### src/rtl/barrel_shifter_pipe_if.sv
// Valid/ready streaming bundle for barrel_shifter_pipe: operand side (in_*) and result side (out_*).
// The slave modport is the shifter's view; master is the producer/consumer view.
interface barrel_shifter_pipe_if #(
  parameter int WIDTH = 16
);
  localparam int SHW = $clog2(WIDTH);

  logic             in_valid;
  logic             in_ready;
  logic [WIDTH-1:0] in_data;
  logic [SHW-1:0]   in_amt;
  logic [1:0]       in_mode;

  logic             out_valid;
  logic             out_ready;
  logic [WIDTH-1:0] out_data;
  logic             out_sticky;

  modport master (
    output in_valid, in_data, in_amt, in_mode, out_ready,
    input  in_ready, out_valid, out_data, out_sticky
  );

  modport slave (
    input  in_valid, in_data, in_amt, in_mode, out_ready,
    output in_ready, out_valid, out_data, out_sticky
  );
endinterface

### src/rtl/barrel_shifter_pipe.sv
// Pipelined log-stage barrel shifter (SLL/SRL/SRA/ROL), one register stage per shift-amount bit.
// Optional macro BSHIFT_STICKY_EN adds a per-stage sticky bit (OR of all discarded bits).
module barrel_shifter_pipe #(
  parameter int WIDTH = 16
) (
  input logic               clk,
  input logic               rst_n,
  barrel_shifter_pipe_if.slave bus
);
  localparam int SHW = $clog2(WIDTH);

  localparam logic [1:0]       MODE_SLL = 2'b00;
  localparam logic [1:0]       MODE_SRL = 2'b01;
  localparam logic [1:0]       MODE_SRA = 2'b10;
  localparam logic [WIDTH-1:0] ONES     = {WIDTH{1'b1}};

  // Stage k register set. a_q holds the not-yet-applied amount bits, LSB next.
  logic             v_q  [SHW];
  logic [WIDTH-1:0] d_q  [SHW];
  logic [SHW-1:0]   a_q  [SHW];
  logic [1:0]       m_q  [SHW];
  logic             sg_q [SHW];

  logic             v_nx  [SHW];
  logic [WIDTH-1:0] d_nx  [SHW];
  logic [SHW-1:0]   a_nx  [SHW];
  logic [1:0]       m_nx  [SHW];
  logic             sg_nx [SHW];

`ifdef BSHIFT_STICKY_EN
  logic             st_q  [SHW];
  logic             st_nx [SHW];
`endif

  logic advance;

  function automatic logic [WIDTH-1:0] stage_shift(input logic [WIDTH-1:0] d,
                                                   input logic [1:0]       m,
                                                   input logic             sg,
                                                   input int               s);
    case (m)
      MODE_SLL: return d << s;
      MODE_SRL: return d >> s;
      MODE_SRA: return (d >> s) | (sg ? ~(ONES >> s) : '0);
      default:  return (d << s) | (d >> (WIDTH - s));
    endcase
  endfunction

`ifdef BSHIFT_STICKY_EN
  function automatic logic stage_lost(input logic [WIDTH-1:0] d,
                                      input logic [1:0]       m,
                                      input int               s);
    case (m)
      MODE_SLL: return |(d >> (WIDTH - s));
      MODE_SRL: return |(d << (WIDTH - s));
      MODE_SRA: return |(d << (WIDTH - s));
      default:  return 1'b0;
    endcase
  endfunction
`endif

  // One global advance: a full output that is not being taken freezes every stage.
  assign advance      = bus.out_ready | ~bus.out_valid;
  assign bus.in_ready = advance;

  always_comb begin
    logic             cur_v;
    logic [WIDTH-1:0] cur_d;
    logic [SHW-1:0]   cur_a;
    logic [1:0]       cur_m;
    logic             cur_sg;
`ifdef BSHIFT_STICKY_EN
    logic             cur_st;
    cur_st = 1'b0;
`endif
    cur_v  = bus.in_valid;
    cur_d  = bus.in_data;
    cur_a  = bus.in_amt;
    cur_m  = bus.in_mode;
    cur_sg = bus.in_data[WIDTH-1];
    for (int k = 0; k < SHW; k++) begin
      v_nx[k]  = cur_v;
      d_nx[k]  = cur_a[0] ? stage_shift(cur_d, cur_m, cur_sg, 1 << k) : cur_d;
      a_nx[k]  = cur_a >> 1;
      m_nx[k]  = cur_m;
      sg_nx[k] = cur_sg;
`ifdef BSHIFT_STICKY_EN
      st_nx[k] = cur_st | (cur_a[0] & stage_lost(cur_d, cur_m, 1 << k));
      cur_st   = st_q[k];
`endif
      cur_v  = v_q[k];
      cur_d  = d_q[k];
      cur_a  = a_q[k];
      cur_m  = m_q[k];
      cur_sg = sg_q[k];
    end
  end

  always_ff @(posedge clk or negedge rst_n) begin
    if (!rst_n) begin
      for (int k = 0; k < SHW; k++) begin
        v_q[k]  <= 1'b0;
        d_q[k]  <= '0;
        a_q[k]  <= '0;
        m_q[k]  <= '0;
        sg_q[k] <= 1'b0;
      end
    end else if (advance) begin
      for (int k = 0; k < SHW; k++) begin
        v_q[k]  <= v_nx[k];
        d_q[k]  <= d_nx[k];
        a_q[k]  <= a_nx[k];
        m_q[k]  <= m_nx[k];
        sg_q[k] <= sg_nx[k];
      end
    end
  end

`ifdef BSHIFT_STICKY_EN
  always_ff @(posedge clk or negedge rst_n) begin
    if (!rst_n) begin
      for (int k = 0; k < SHW; k++) st_q[k] <= 1'b0;
    end else if (advance) begin
      for (int k = 0; k < SHW; k++) st_q[k] <= st_nx[k];
    end
  end

  assign bus.out_sticky = st_q[SHW-1];
`else
  assign bus.out_sticky = 1'b0;
`endif

  assign bus.out_valid = v_q[SHW-1];
  assign bus.out_data  = d_q[SHW-1];
endmodule
### src/flat_wrapper.sv
// flat-port wrapper written by rule: the top's interface ports become plain ports
module barrel_shifter_pipe_flat 
#(
  parameter int WIDTH = 16
)
  (clk, rst_n, bus_in_valid, bus_in_data, bus_in_amt, bus_in_mode, bus_out_ready, bus_in_ready, bus_out_valid, bus_out_data, bus_out_sticky);
  barrel_shifter_pipe_if #(.WIDTH(WIDTH)) bus_i ();
  input logic clk;
  input logic rst_n;
  input wire logic [$bits(bus_i.in_valid)-1:0] bus_in_valid;
  input wire logic [$bits(bus_i.in_data)-1:0] bus_in_data;
  input wire logic [$bits(bus_i.in_amt)-1:0] bus_in_amt;
  input wire logic [$bits(bus_i.in_mode)-1:0] bus_in_mode;
  input wire logic [$bits(bus_i.out_ready)-1:0] bus_out_ready;
  output wire logic [$bits(bus_i.in_ready)-1:0] bus_in_ready;
  output wire logic [$bits(bus_i.out_valid)-1:0] bus_out_valid;
  output wire logic [$bits(bus_i.out_data)-1:0] bus_out_data;
  output wire logic [$bits(bus_i.out_sticky)-1:0] bus_out_sticky;
  assign bus_i.in_valid = bus_in_valid;
  assign bus_i.in_data = bus_in_data;
  assign bus_i.in_amt = bus_in_amt;
  assign bus_i.in_mode = bus_in_mode;
  assign bus_i.out_ready = bus_out_ready;
  assign bus_in_ready = bus_i.in_ready;
  assign bus_out_valid = bus_i.out_valid;
  assign bus_out_data = bus_i.out_data;
  assign bus_out_sticky = bus_i.out_sticky;
  barrel_shifter_pipe #(.WIDTH(WIDTH)) u_core (.clk(clk), .rst_n(rst_n), .bus(bus_i));
endmodule
### config.mk
export PLATFORM = ihp-sg13g2
export DESIGN_NAME = barrel_shifter_pipe_flat
export DESIGN_NICKNAME = d
export VERILOG_FILES = /design/src/rtl/barrel_shifter_pipe_if.sv /design/src/rtl/barrel_shifter_pipe.sv /design/src/flat_wrapper.sv
export SDC_FILE = /design/constraint.sdc
export NUM_CORES = 1
export LEC_CHECK = 0
export ABC_AREA = 1
export BUFFER_PORTS_ARGS = -buffer_cell sg13g2_buf_2
export CELL_PAD_IN_SITES_DETAIL_PLACEMENT = 0
export CELL_PAD_IN_SITES_GLOBAL_PLACEMENT = 1
export CORE_ASPECT_RATIO = 0.9
export CORE_MARGIN = 35
export CORE_UTILIZATION = 35
export CTS_CLUSTER_DIAMETER = 80
export DETAILED_ROUTE_END_ITERATION = 12
export GPL_ROUTABILITY_DRIVEN = 0
export PLACE_DENSITY_LB_ADDON = 0.1
export SLEW_MARGIN = 20
export SYNTH_ARGS = -nofsm -noshare
export SYNTH_HDL_FRONTEND = slang
export SYNTH_SLANG_ARGS = --single-unit
### constraint.sdc
create_clock -name clk -period 2.05 [get_ports clk]
set_clock_uncertainty 0.1 [all_clocks]
set_input_delay 0 -clock clk [delete_from_list [all_inputs] [get_ports clk]]
set_output_delay 0 -clock clk [all_outputs]
set_load 0.01 [all_outputs]
Word-level counts from Yosys, hierarchy flattened
Index checks and enable logic that the tools add are counted.

storage, ports and cells
  output and inout bits = 19
  input bits = 26
  bits in latches = 0
  flip-flop bits (word level) = 83
  memories kept = 0
  logic and storage cells = 51
  bits in read-only memories = 0
  bits in writable memories = 0

cells by class
  multipliers = 0
  shifts and indexed selects = 0
  bitwise gates (word level) = 10
  order comparisons = 0
  mux-type cells = 12
  $add $sub $neg = 0
  reductions and logical operators = 4
  eq/ne operators = 8
  div/mod/pow operators = 0

operator list
  operator                                              number
  case mux 16 bit (3 select lines)                      4
  two-way mux 16 bit                                    8
  bitwise OR 12 x 16 -> 16 bit                          1
  bitwise OR 14 x 16 -> 16 bit                          1
  bitwise OR 15 x 16 -> 16 bit                          1
  bitwise OR 16 x 1 -> 16 bit                           1
  bitwise OR 16 x 2 -> 16 bit                           1
  bitwise OR 16 x 4 -> 16 bit                           1
  bitwise OR 16 x 8 -> 16 bit                           1
  bitwise OR 8 x 16 -> 16 bit                           1
  equality test 2 x 1 -> 1 bit (second input constant)  4
  equality test 2 bit (second input constant)           4
  zero test 2 bit                                       4
  NOT 1 bit                                             1
  bitwise OR 1 bit                                      1

Depth between registers and ports, before layout
Gate-level depths: netlist of the first run.

  word-level depth = 4
  depth in mapped cells = 7
  mapped depth without buffers = 7

Worst setup path after synthesis of the first run
OpenSTA, ideal clock, no wires.

  kind = register -> register
  from = register u_core.v_q (netlist bit u_core.bus.out_valid)
  to = register u_core.a_q (netlist bit u_core.a_nx[8])
  path slack = 1.074 ns
  library setup time = 0.122 ns
  buffers on the path = 3
  cell stages (with the launch flop) = 6
  period minus slack after synthesis = 0.976 ns
  data required time = 1.828 ns
  arrival time = 0.755 ns
  cells stage by stage = dfrbpq_1 > nor2b_1 > buf_2 > buf_4 > buf_4 > mux2_1

between the ends
  word-level cells in the longest chain between the ends = 2

RTL lines
  what                             RTL line                    text
  start, declared                  barrel_shifter_pipe.sv:18   logic v_q [SHW];
  start signal, assigned by index  barrel_shifter_pipe.sv:110  v_q[k] <= v_nx[k];
  NOT 1 bit                        barrel_shifter_pipe.sv:63   assign advance = bus.out_ready | ~bus.out_valid;
  bitwise OR 1 bit                 barrel_shifter_pipe.sv:63
  end signal, assigned by index    barrel_shifter_pipe.sv:112  a_q[k] <= a_nx[k];
  end, declared                    barrel_shifter_pipe.sv:20   logic [SHW-1:0] a_q [SHW];

Every way passes these cells.
A chain may end at the register's enable or synchronous reset.

Worst setup path in the final report of the first run
  from = register u_core.v_q (netlist bit u_core.bus.out_valid)
  to = register u_core.d_q[50] (netlist bit)

between the ends
  word-level cells in the longest chain between the ends = 2

RTL lines
  what                           RTL line                    text
  NOT 1 bit                      barrel_shifter_pipe.sv:63
  bitwise OR 1 bit               barrel_shifter_pipe.sv:63
  end signal, assigned by index  barrel_shifter_pipe.sv:111  d_q[k] <= d_nx[k];
  end, declared                  barrel_shifter_pipe.sv:19   logic [WIDTH-1:0] d_q [SHW];

Every way passes these cells.

==> results.sh, run 1 <==
export IMPL_outcome="finished with violations"
export IMPL_violations="max-fanout violations"
export IMPL_final_nets=741
export IMPL_tightest_slew_ps=364
export IMPL_drt_iter0_drc=205
export IMPL_cts_root_buffer="buf_8"
export IMPL_dp_cells=653
export IMPL_rsz0062_at_grt="no"
export IMPL_p_total_mw=7.25
export IMPL_grt_pass1_vias=4511
export IMPL_setup_tns_ps=0
export IMPL_leakage_nw=833
export IMPL_grt_use_metal3_pct=8.87
export IMPL_yosysWarnings=1
export IMPL_remaining_drc_errors=0
export IMPL_initial_core_util_pct=36.7
export IMPL_synth_xor_area_share_pct=0.523
export IMPL_ys_seq_area_share_pct=48.8
export IMPL_synth_fp_nets=624
export IMPL_clk_pin_slew_worst_paths_ps=30
export IMPL_drt_first_pass_iters=4
export IMPL_synthDominantCellAreaShare_pct=48.8
export IMPL_use_metal2_pct=11.1
export IMPL_routed_wl_um=18500
export IMPL_synth_top_area_cell="dfrbpq_1"
export IMPL_cp_cell_sequence="nor2b_2 -> buf_2 -> buf_2 -> buf_2 -> buf_1 -> a21oi_1 -> dlygate4sd3_1 -> a21oi_1 -> dlygate4sd3_1"
export IMPL_drive_above_1_share_pct=10.2
export IMPL_synthTopCellsByArea="dfrbpq_1 (49%), a21oi_1 (11%), nand2_1 (9.4%), nand3_1 (6.6%), o21ai_1 (4.5%)"
export IMPL_synth_distinct_cells=23
export IMPL_portBuffers=43
export IMPL_synth_seq_cells=83
export IMPL_wl_per_cell_um=25.5
export IMPL_path_common_cell="buf_2"
export IMPL_die_y_um=216
export IMPL_setup_slack_ps=135
export IMPL_cp_end_kind="register"
export IMPL_crit_type="reg2reg"
export IMPL_hold_viol_final=0
export IMPL_final_antenna_net_count=0
export IMPL_cts_tree="built"
export IMPL_grt_pass1_wl_um=29500
export IMPL_syn_inst=598
export IMPL_p_per_area_nw_per_um2=709
export IMPL_min_path_type="in2reg"
export IMPL_stdcell_count=726
export IMPL_synth_comb_area_leader="simple AND/OR/NAND/NOR gates"
export IMPL_cts_setup_buffers=0
export IMPL_drv_fanout=1
export IMPL_grt_use_metal4_pct=0
export IMPL_rows=37
export IMPL_setup_violations=0
export IMPL_synth_compound_area_share_pct=16.6
export IMPL_fp_dieW_um=233
export IMPL_io_pins=45
export IMPL_synthesis_area_um2=8330
export IMPL_worst_path_max_delay_cell="dlygate4sd3_1"
export IMPL_antenna_cells=0
export IMPL_track_usage_pct=4.95
export IMPL_die_area_um2=50300
export IMPL_cts_sinks=83
export IMPL_top_usage_layer="Metal2"
export IMPL_fmax_ghz=0.522
export IMPL_core_um2=22700
export IMPL_critPathRequiredTime_ps=2120
export IMPL_cts_buffers=17
export IMPL_place_area_um2=8710
export IMPL_grt_max_degree=17
export IMPL_pre_cts_slack_ps=703
export IMPL_cpPeakStageDelay_ps=380
export IMPL_fin_area_um2=10200
export IMPL_max_cap_violations=0
export IMPL_antenna_found_initial=0
export IMPL_hpwl_um=14600
export IMPL_cp_arrival_ps=1990
export IMPL_startpoint_type="register"
export IMPL_vdd_drop_max_v=0.00935
export IMPL_clock_path_buffers=2
export IMPL_yosys_area_share_simple_pct=22.5
export IMPL_hold_slack_ps=149
export IMPL_grt_ovfl_total=0
export IMPL_vias=4187
export IMPL_area_delta_synth_final_pct=22.8
export IMPL_crit_fanout=7
export IMPL_avgSynthCellArea_um2=13.9
export IMPL_period_needed_ps=1910
export IMPL_final_util_pct=45.1
export IMPL_tapCellCount=0
export IMPL_viasPerCell=5.77
export IMPL_min_period_over_period_pct=93.4
export IMPL_cts_max_level=4
export IMPL_relSlewSlack_pct=85.5
export IMPL_clk_latency_ps=290
export IMPL_muxShareOfSynthArea_pct=0.871
export IMPL_finalMaxSlewViolations=0
==> Yosys cell counts <==
master,n
a21oi_1,101
a22oi_1,9
buf_1,28
buf_2,17
buf_4,6
buf_8,2
dfrbpq_1,83
inv_1,66
inv_2,3
inv_4,1
mux2_1,4
nand2_1,108
nand2_2,5
nand2b_1,1
nand3_1,61
nand3b_1,8
nor2_1,48
nor2_2,1
nor2b_1,1
o21ai_1,41
tielo,1
xnor2_1,2
xor2_1,1
==> kinds of logic after synthesis <==
family,count (synthesis)
AOI/OAI and AO/OA,151
buffers and inverters,123
other,1
DFF,83
muxes,4
and+or+nand+nor,233
xor gates and xnor gates,3
==> worst max-delay path, delay by kind of cell (launching register included) <==
| family | cells | cell delay [ps] |
|---|---|---|
| DFF | 1 | 190 |
| and+or+nand+nor | 1 | 140 |
| buffers and inverters | 6 | 1220 |
| AOI/OAI and AO/OA | 2 | 120 |
==> final timing paths <==
| kind | from | endpoint | slack [ps] | cells past startpoint |
|---|---|---|---|---|
| worst max-delay path | u_core.bus.out_valid | u_core.d_q[50] | 140 | 9 |
| worst min-delay path | bus_in_valid | u_core.v_nx[2] | 150 | 4 |
| worst max register to register | u_core.bus.out_valid | u_core.d_q[50] | 140 | 9 |
| worst min register to register | u_core.bus.out_data[8] | u_core.bus.out_data[8] | 190 | 2 |
| max in group asynchronous | rst_n | u_core.bus.out_valid | 1070 | 4 |
| min in group asynchronous | rst_n | u_core.d_q[45] | 230 | 2 |
==> layout make-up <==
class,count,area [um^2]
inverter,70,392
multi-input combinational,391,3380
clock buffer,17,749
timing repair buffer,151,1570
clock inverter,13,70.8
fill,1431,12500
tie,1,7.26
sequential,83,4070
==> power breakdown <==
| part | internal [mW] | total [mW] | switching [mW] |
|---|---|---|---|
| Clock | 1.19 | 1.73 | 0.541 |
| Sequential | 3.16 | 3.51 | 0.354 |
| Combinational | 0.828 | 2.01 | 1.19 |
==> state kept, by name, summed over array words and instances (netlist names) <==
register	flops
u_core.v_nx	3
u_core.a_nx	3
u_core.bus.out_data	16
u_core.m_nx	6
u_core.bus.out_valid	1
u_core.sg_nx	3
u_core.a_q	3
u_core.d_q	48
==> metal layers <==
| layer | up-vias | routed length (um) |
|---|---|---|
| Metal5 | - | 10 |
| Metal4 | 4 | 129 |
| Metal3 | 45 | 8990 |
| Metal2 | 1886 | 9390 |
| Metal1 | 2252 | - |
==> cells in the final DEF, fill, tap and decap left out, types with 5 or more instances in the layout <==
master         Yosys  final
nand3_1           61     61
buf_1             28     62
buf_16             0     16
inv_1             66     79
nand2_1          108    108
nand2_2            5      5
nor2_1            48     48
nand3b_1           8      8
o21ai_1           41     41
dlygate4sd3_1      0     43
a22oi_1            9      9
dfrbpq_1          83     83
a21oi_1          101    101
buf_2             17     46
==> timing repair <==
item,in CTS,in global routing
hold endpoints to repair,30,0
endpoints found under the setup margin,0,4
hold buffers,43,0
gates resized for setup,0,1
No activity file was read; power rests on OpenSTA's default activity.
==> run 2, diff against run 1 <==
- CORE_MARGIN: 35 -> unset
- RECOVER_POWER: unset -> 50
- SETUP_SLACK_MARGIN: unset -> 0.4
==> results.sh, run 2 (same netlist as run 1, synthesis figures left out) <==
export IMPL_pre_cts_slack_ps=608
export IMPL_r2r_cells=6
export IMPL_final_nets=724
export IMPL_cp_cell_sequence="nor2b_1 -> buf_1 -> buf_1 -> a21oi_1 -> a21oi_1 -> dlygate4sd3_1"
export IMPL_fmax_ghz=0.625
export IMPL_outcome="finished with violations"
export IMPL_track_usage_pct=6.79
export IMPL_core_um2=23300
export IMPL_io_pins=45
export IMPL_grt_pass1_vias=4506
export IMPL_final_common_cell="nand2_1"
export IMPL_cp_arrival_ps=1680
export IMPL_viasPerCell=5.89
export IMPL_cts_tree="built"
export IMPL_antenna_found_initial=0
export IMPL_hold_viol_final=0
export IMPL_crit_type="reg2reg"
export IMPL_drive_above_1_share_pct=7.33
export IMPL_grt_ovfl_total=0
export IMPL_crit_fanout=8
export IMPL_wl_metal4_um=234
export IMPL_vdd_drop_max_v=0.00617
export IMPL_drt_iter0_drc=176
export IMPL_routedLengthmetal2_um=8890
export IMPL_remaining_drc_errors=0
export IMPL_min_path_type="in2reg"
export IMPL_setup_slack_ps=451
export IMPL_grt_pass1_wl_um=28600
export IMPL_drv_fanout=1
export IMPL_vias=4175
export IMPL_final_cell_mix="nand2_1 (108), a21oi_1 (101), dfrbpq_1 (83)"
export IMPL_wl_per_cell_um=24.8
export IMPL_clock_path_buffers=2
export IMPL_die_y_um=181
export IMPL_clk_pin_slew_worst_paths_ps=30
export IMPL_finalMaxSlewViolations=0
export IMPL_die_area_um2=35800
export IMPL_clk_latency_ps=300
export IMPL_rsz0062_at_grt="no"
export IMPL_hpwl_um=13700
export IMPL_fillCellCount=1479
export IMPL_worst_path_max_delay_cell="dlygate4sd3_1"
export IMPL_final_antenna_net_count=0
export IMPL_leakage_nw=886
export IMPL_cts_root_buffer="buf_8"
export IMPL_wl_metal3_um=8420
export IMPL_regMostFlops="u_core.d_q"
export IMPL_tightest_slew_ps=363
export IMPL_use_metal2_pct=16.0
export IMPL_hold_path_depth=4
export IMPL_portBuffers=43
export IMPL_area_delta_synth_final_pct=19.4
export IMPL_period_needed_ps=1600
export IMPL_largest_reg_flops=48
export IMPL_rows=38
export IMPL_relSlewSlack_pct=85.5
export IMPL_startpoint_type="register"
export IMPL_drt_first_pass_iters=4
export IMPL_tapCellCount=0
export IMPL_grt_max_degree=17
export IMPL_violations="max-fanout violations"
export IMPL_min_period_over_period_pct=78.0
export IMPL_fp_dieW_um=198
export IMPL_routed_wl_um=17600
export IMPL_cts_max_level=4
export IMPL_top_usage_layer="Metal2"
export IMPL_max_cap_violations=0
export IMPL_cpPeakStageDelay_ps=370
export IMPL_grt_use_metal3_pct=11.5
export IMPL_cts_sinks=83
export IMPL_cts_buffers=17
export IMPL_cp_end_kind="register"
export IMPL_p_per_area_nw_per_um2=714
export IMPL_critPathRequiredTime_ps=2130
export IMPL_hold_slack_ps=148
export IMPL_setup_tns_ps=0
export IMPL_initial_core_util_pct=35.7
export IMPL_grt_use_metal4_pct=0
export IMPL_p_total_mw=7.10
export IMPL_antenna_cells=0
export IMPL_setup_violations=0
run 2: per-layer routing:
layer | share of wire, % | vias up
Metal1 | - | 2217
Metal2 | 51 | 1894
Metal3 | 48 | 62
Metal4 | 1.3 | 2
Metal5 | 0.040 | -
run 2: cell type report:
cell class | count | area, um^2 | area share, %
clock buffer | 17 | 749 | 7.53
clock inverter | 13 | 70.8 | 0.711
inverter | 70 | 392 | 3.94
multi-input combinational | 391 | 3370 | 33.9
sequential | 83 | 4070 | 40.9
tie | 1 | 7.26 | 0.0730
timing repair buffer | 134 | 1290 | 13.0
run 2: final timing paths:
kind	from	endpoint	slack (ps)
max in group asynchronous	rst_n	u_core.d_q[50]	810
min in group asynchronous	rst_n	u_core.d_q[39]	340
hold reg to reg	u_core.bus.out_data[8]	u_core.bus.out_data[8]	180
hold / removal	bus_in_valid	u_core.v_nx[2]	150
setup / recovery	u_core.bus.out_valid	u_core.d_q[53]	450
setup reg to reg	u_core.bus.out_valid	u_core.d_q[53]	450
run 2: stage by stage:
| step | instances | utilization (%) | area (um^2) |
|---|---|---|---|
| finish | 709 | 42.7 | 9950 |
| global route | 709 | 42.7 | 9950 |
| detailed placement | 649 | 37.2 | 8670 |
| floorplan | 598 | - | 8330 |
| CTS | 709 | 42.8 | 9980 |
| global placement | 649 | 37.2 | 8670 |
run 2: worst max-delay path, delay by kind of cell, from the launching register on:
kind	cells	cell delay [ps]
buffers and inverters	3	760
and+or+nand+nor	1	290
DFF	1	180
AOI/OAI and AO/OA	2	150
run 2: repair_timing:
| item | 4_1_cts | 5_1_grt |
|---|---|---|
| setup endpoints to repair | 0 | 3 |
| endpoints found under the hold margin | 27 | 0 |
| hold buffers | 30 | 0 |
| setup buffers | 0 | 0 |
| resized for setup | 0 | 1 |
run 2: power breakdown:
part | internal [mW] | switching (mW)
clock | 1.19 | 0.550
combinational | 0.712 | 1.15
sequential | 3.16 | 0.346
